--- src/rtl/mem_arbiter.sv ---
// rtl/mem_arbiter.sv - Z80 / LCD fetch arbiter for the shared physical memory bus.
// The CPU always wins the bus; a starved LCD read freezes the Z80 between cycles.
module mem_arbiter #(
  parameter int AW      = 22,
  parameter int LCD_ACC = 3,
  parameter int STARVE  = 16
) (
  input  logic          mck,
  input  logic          rin_n,
  input  logic [AW-1:0] cpu_ma,
  input  logic          cpu_mrq_n,
  input  logic          cpu_rd_n,
  input  logic          lcd_req,
  input  logic [AW-1:0] lcd_addr,
  input  logic [7:0]    mem_di,
  output logic [AW-1:0] ma,
  output logic          roe_n,
  output logic          wrb_n,
  output logic          lcd_ack,
  output logic [7:0]    lcd_data,
  output logic          cpu_hold,
  output logic [7:0]    steal_cnt
);

  typedef enum logic [1:0] {IDLE, CPU, LCD} state_t;

  localparam logic [1:0] ACC_INIT   = 2'(LCD_ACC - 1);
  localparam logic [7:0] STARVE_MAX = 8'(STARVE);

  state_t        state;
  logic [1:0]    acc_cnt;
  logic [7:0]    wait_cnt;
  logic [AW-1:0] lcd_addr_q;
  logic [7:0]    data_q;
  logic          acc_done;
  logic          force_hold;

  // The final access cycle is the ack cycle, so read data is forwarded straight from the bus.
  assign acc_done = (state == LCD) && (acc_cnt == 2'd0);
  assign lcd_ack  = acc_done;
  assign lcd_data = acc_done ? mem_di : data_q;

  assign force_hold = (state != LCD) && !cpu_hold && lcd_req && cpu_mrq_n &&
                      (wait_cnt == STARVE_MAX);

  always_comb begin
    ma    = cpu_ma;
    roe_n = !(!cpu_mrq_n && !cpu_rd_n);
    wrb_n = !(!cpu_mrq_n && cpu_rd_n);
    if (state == LCD) begin
      ma    = lcd_addr_q;
      roe_n = 1'b0;
      wrb_n = 1'b1;
    end
  end

  always_ff @(posedge mck or negedge rin_n) begin
    if (!rin_n) begin
      state      <= IDLE;
      acc_cnt    <= 2'd0;
      wait_cnt   <= 8'd0;
      lcd_addr_q <= '0;
      data_q     <= 8'h00;
      cpu_hold   <= 1'b0;
      steal_cnt  <= 8'd0;
    end else begin
      case (state)
        IDLE, CPU: begin
          if (!cpu_mrq_n) begin
            state <= CPU;
          end else if (lcd_req) begin
            state      <= LCD;
            lcd_addr_q <= lcd_addr;
            acc_cnt    <= ACC_INIT;
          end else begin
            state <= IDLE;
          end
        end
        LCD: begin
          if (acc_cnt == 2'd0) begin
            data_q <= mem_di;
            state  <= cpu_mrq_n ? IDLE : CPU;
          end else begin
            acc_cnt <= acc_cnt - 2'd1;
          end
        end
        default: state <= IDLE;
      endcase

      // A dropped request counts as abandoned, so its wait history is discarded.
      if (acc_done || !lcd_req) begin
        wait_cnt <= 8'd0;
      end else if (state != LCD && wait_cnt != STARVE_MAX) begin
        wait_cnt <= wait_cnt + 8'd1;
      end

      if (acc_done) begin
        cpu_hold <= 1'b0;
      end else if (force_hold) begin
        cpu_hold <= 1'b1;
        if (steal_cnt != 8'hFF) steal_cnt <= steal_cnt + 8'd1;
      end
    end
  end

endmodule

--- config.mk ---
export PLATFORM = ihp-sg13g2
export DESIGN_NAME = mem_arbiter
export DESIGN_NICKNAME = d
export VERILOG_FILES = /design/src/rtl/mem_arbiter.sv
export SDC_FILE = /design/constraint.sdc
export NUM_CORES = 1
export LEC_CHECK = 0
export BUFFER_PORTS_ARGS = -buffer_cell sg13g2_buf_2
export CORE_MARGIN = 20
export CORE_UTILIZATION = 45
export CTS_CLUSTER_SIZE = 5
export DETAILED_ROUTE_END_ITERATION = 8
export PLACE_DENSITY = 0.72
export SYNTH_ARGS = -nofsm -noshare
export SYNTH_HDL_FRONTEND = slang
export SYNTH_SLANG_ARGS = --single-unit
--- constraint.sdc ---
create_clock -name mck -period 1.3 [get_ports mck]
set_clock_uncertainty 0.05 [all_clocks]
set_input_delay 0.325 -clock mck [delete_from_list [all_inputs] [get_ports mck]]
set_output_delay 0.325 -clock mck [all_outputs]
set_load 0.02 [all_outputs]
## After elaboration in Yosys (flattened, before gate mapping)

Index checks and enable logic that the tools add are counted.

| storage, ports and cells | value |
|---|---|
| register bits | 51 |
| bits of input ports | 57 |
| output and inout port bits | 42 |
| logic and storage cells | 63 |

| operators by class | value |
|---|---|
| add/sub/neg operators | 3 |
| eq/ne operators | 10 |
| mux-type cells | 17 |
| bitwise operators | 1 |
| reductions and logical operators | 25 |

Operator list:

| cell | number |
|---|---|
| $mux 8 | 3 |
| $mux 22 | 1 |
| $add 8x1->8 const B | 2 |
| $mux 2 | 6 |
| $eq 8x5->1 const B | 1 |
| $logic_and 1x1->1 | 8 |
| $ne 2x2->1 const B | 4 |
| $ne 8x5->1 const B | 1 |
| $ne 8x8->1 const B | 1 |
| $pmux 2 s2 | 2 |
| $logic_not 1->1 | 6 |
| $reduce_and 3->1 | 2 |
| $reduce_bool 2->1 | 3 |
| $mux 1 | 5 |
| $logic_not 2->1 | 2 |
| $reduce_and 4->1 | 1 |
| $eq 2x1->1 const B | 1 |
| $eq 2x2->1 const B | 1 |
| $ne 2x1->1 const B | 1 |
| $reduce_and 2->1 | 1 |
| $reduce_or 2->1 | 1 |
| $sub 2x1->2 const B | 1 |
| $logic_or 1x1->1 | 1 |
| $not 1->1 | 1 |

## Longest topological paths before layout

| depth | value |
|---|---|
| depth in word-level cells | 7 |
| gate-level depth with buffers | 5 |
| mapped depth without buffers | 4 |

## Worst setup path after synthesis

No wires, ideal clock.

| path | value |
|---|---|
| kind | reg-to-output |
| start | reg state[1] |
| end | out lcd_data[0] |
| arrival | 0.918 ns |
| required time | 0.925 ns |
| setup slack | 0.007 ns |
| stages on the path, launching flop included | 5 |
| buffers on the path | 1 |
| cell sequence | dfrbpq_1 nand2b_1 nor2_1 buf_1 mux2_1 |

| between the ends | value |
|---|---|
| word-level cells in the longest chain between the ends | 3 |

Ends and longest elaborated chain:

| element | RTL line | RTL |
|---|---|---|
| start, declared | 30 | `state_t state;` |
| start signal, assigned | 82 | `state <= cpu_mrq_n ? IDLE : CPU;` |
| $eq 2x2->1 | 39 | `assign acc_done = (state == LCD) && (acc_cnt == 2'd0);` |
| $logic_and 1x1->1 | 39 |  |
| named net lcd_ack | 19 | `output logic lcd_ack,` |
| $mux 8 | 41 | `assign lcd_data = acc_done ? mem_di : data_q;` |
| end, declared | 20 | `output logic [7:0] lcd_data,` |

The timed path passes the listed nets, and every way through them passes these cells.

## Worst setup path in the final report

| path | value |
|---|---|
| start | reg acc_cnt[1] |
| end | out lcd_data[4] |

| between the ends | value |
|---|---|
| word-level cells in the longest chain between the ends | 3 |

Ends and longest elaborated chain:

| element | RTL line | RTL |
|---|---|---|
| start, declared | 31 | `logic [1:0] acc_cnt;` |
| start signal, assigned | 84 | `acc_cnt <= acc_cnt - 2'd1;` |
| $logic_not 2->1 | 39 |  |
| $logic_and 1x1->1 | 39 |  |
| $mux 8 | 41 |  |

No other way between the ends.

==> metrics <==
grt Metal2 use=18.8%; Antenna Cells=0; tap cells=0; Final Cycle Share=109%; PnR worst setup slack=-122 ps; Power Total=4840 uW; Logic pwr share=30.1%; status=finished with violations; Worst R2R Path Depth=5; CP Max Fanout=8; reg2reg start=wait_cnt[5]; Final Setup Violations=31; Leakage=0.247 uW; GRT Total Usage=6.68%; die width=139 microns; DP Area=0.00552 sq mm; most frequent cells in the layout=buf_2 (93), mux2_1 (56), dfrbpq_1 (48); Synth area leader=dfrbpq_1; first-pass GRT wire length=14.0 mm; synthesized area per cell=22.2 sq um; Pwr per Cell Area=810 mW/mm^2; Max VDD drop=5.26 mV; clock sinks=51; power share of the sequential group=57.4%; Final Core Density=64.2%; FF-to-FF setup slack=90 ps; cell-internal power=3760 uW; Hold Crit Class=input port to flip-flop; vias in the first global route=2020; Die Span Y=139 microns; count of input and output buffers=98; worst-margin pin slew=296 ps; RePlAce Congestion=0.517; Register Area=0.00250 sq mm; P&R area growth vs syn=35.4%; wire length on Metal2=5.74 mm; WP data required=930 ps; share of cells above drive strength 1=37.2%; htree depth=3; Worst Hold Path EP=state[0]; hpwl dp=7.52 mm; sequential area share after synthesis=56.6%; row count=25; Synth cell types=26; CTS Buf Count=9; nets=401; crit path launch type=flip-flop; final-report max-slew violation count=0; Hold Crit Depth=2; largest net degree at the start of global routing=9; Fmax=703 MHz; RSZ-0062 raised after global routing=true; failing checks=setup timing; CTS tree=done; Core Region=0.00930 sq mm; largest cells by area after synthesis=dfrbpq_1 (57%), mux2_1 (24%), nor2_1 (2.1%); Final Hold Viols=0; cts hold-fix bufs=0; Routed wire per std cell=27.2 microns; initial antenna violation count=0; sw power=1070 uW; Metal4 usage=0%; Initial Util=47.5%; RR Endpoint=steal_cnt[5]; critical path arrival=1050 ps; post-route design area=0.00597 sq mm; Clk Latency, worst-skew pair=230 ps; Via Count=1945; Clk pwr share=12.4%; area of the die=0.0193 sq mm; max cap viols=0; Syn Nets=256; vias per cell=5.61; most common cell after layout, fill and taps aside=buf_2; Antenna Nets Post-Route=0; GR Overflow Total=0; # IOs=99; post-place setup slack=1.06 ps; hold path start=cpu_mrq_n; Post-Syn Area=0.00441 sq mm; Metal3 wire len=3.57 mm; CTS Buffer Depth=2; critical path endpoint category=output port; Worst-path clk slew=50 ps; max_slew headroom=88.2%; Net Sw Frac=22.2%; Mapped Cells=199; post-synth top area share=56.6%; Multi-input gate area=0.00184 sq mm; busiest grt layer=Metal2; routed wl Metal4=145 microns; TritonRoute pass-1 iters=4; DRT Wirelength=9.45 mm; pins over their fanout limit=0; #FFs+latches synth=51; DRC Markers=0; GR Metal3 Demand/Resource=9.20%; Syn. warnings=1; CTS root buf=buf_4; number of DRC markers in iteration 0=54; fin crit period=1420 ps; crit path kind=flip-flop to output port; Fillers=480
worst max-delay path, cell delays in order (launching register included):
cell and delay (ps):
dfrbpq_2 190, or2_1 130, nor2_2 100, buf_8 110
mux2_1 190, buf_8 100
through the flow:
step / TNS (ps) / hold slack, ps / std cells
finish: -1980 / 200 / 347
global route: -4240 / 179 / 347
CTS: -4120 / 183 / 343
detailed placement: 0 / 250 / 320
global placement: 0 / 245 / 320
floorplan: 0 / 231 / 199
metal layers:
layer | vias to the layer above | share of wire (%)
Metal5 | - | 0
Metal4 | 0 | 1.5
Metal3 | 24 | 38
Metal2 | 880 | 61
Metal1 | 1041 | -
worst max-delay path by stage:
stage	startpoint	end	slack, ps
6_report	acc_cnt[1]	lcd_data[4]	-120
5_1_grt	acc_cnt[1]	lcd_data[4]	-190
4_1_cts	state[0]	lcd_data[6]	-160
3_5_place_dp	state[0]	steal_cnt[4]	1
3_3_place_gp	state[0]	steal_cnt[4]	10
2_1_floorplan	state[1]	lcd_data[0]	7
power groups by stage:
stage / clock network, uW / logic, uW / registers (uW)
2_1_floorplan: 0 / 704 / 2770
3_3_place_gp: 0 / 1120 / 2800
3_5_place_dp: 0 / 1150 / 2810
4_1_cts: 615 / 1370 / 2780
5_1_grt: 679 / 1550 / 2810
6_report: 602 / 1460 / 2780
what timing repair did:
action	in CTS	in global routing
setup buffers	10	5
resized for setup	14	12
setup endpoints to repair	35	40
gates cloned	0	0
pin swaps	1	1
cell type report:
| type | instances | share of cell area, % |
|---|---|---|
| flip-flops and latches | 51 | 41.9 |
| inverters | 5 | 0.456 |
| clock buffers | 9 | 2.19 |
| multi-input cells | 136 | 30.8 |
| repair buffers | 141 | 24.2 |
| clock inverters | 5 | 0.456 |
cell usage after synthesis:
| library cell | number |
|---|---|
| nand3b_1 | 3 |
| inv_1 | 5 |
| buf_2 | 5 |
| nor4_2 | 2 |
| a21o_1 | 2 |
| nor3_1 | 3 |
| xnor2_1 | 4 |
| nor2b_1 | 2 |
| nor4_1 | 3 |
| and2_1 | 1 |
| mux2_1 | 58 |
| and3_1 | 2 |
| or2_1 | 5 |
| nand3_1 | 5 |
| o21ai_1 | 8 |
| nand2_1 | 10 |
| nor2b_2 | 1 |
| nor2_1 | 13 |
| nand2b_1 | 2 |
| nand4_1 | 3 |
| buf_1 | 2 |
| dfrbpq_1 | 51 |
| a21oi_1 | 4 |
| or3_1 | 1 |
| nor2_2 | 1 |
| xor2_1 | 3 |
state kept, by name, indices dropped and copies added, names as in the netlist:
register,count
state,2
acc_cnt,2
steal_cnt,8
lcd_addr_q,22
wait_cnt,8
cpu_hold,1
data_q,8
cell families (layout without fill, tap and decap cells):
| kind of cell | Yosys count | count (layout) | share of synthesized area, % |
|---|---|---|---|
| multiplexers | 58 | 58 | 23.8 |
| AND/OR/NAND/NOR | 57 | 57 | 12.2 |
| flip-flops | 51 | 51 | 56.6 |
| AO/OA/AOI/OAI | 14 | 14 | 3.04 |
| buffers and inverters | 12 | 160 | 1.97 |
| XOR/XNOR | 7 | 7 | 2.30 |
Power figures use the tool's default switching activity.
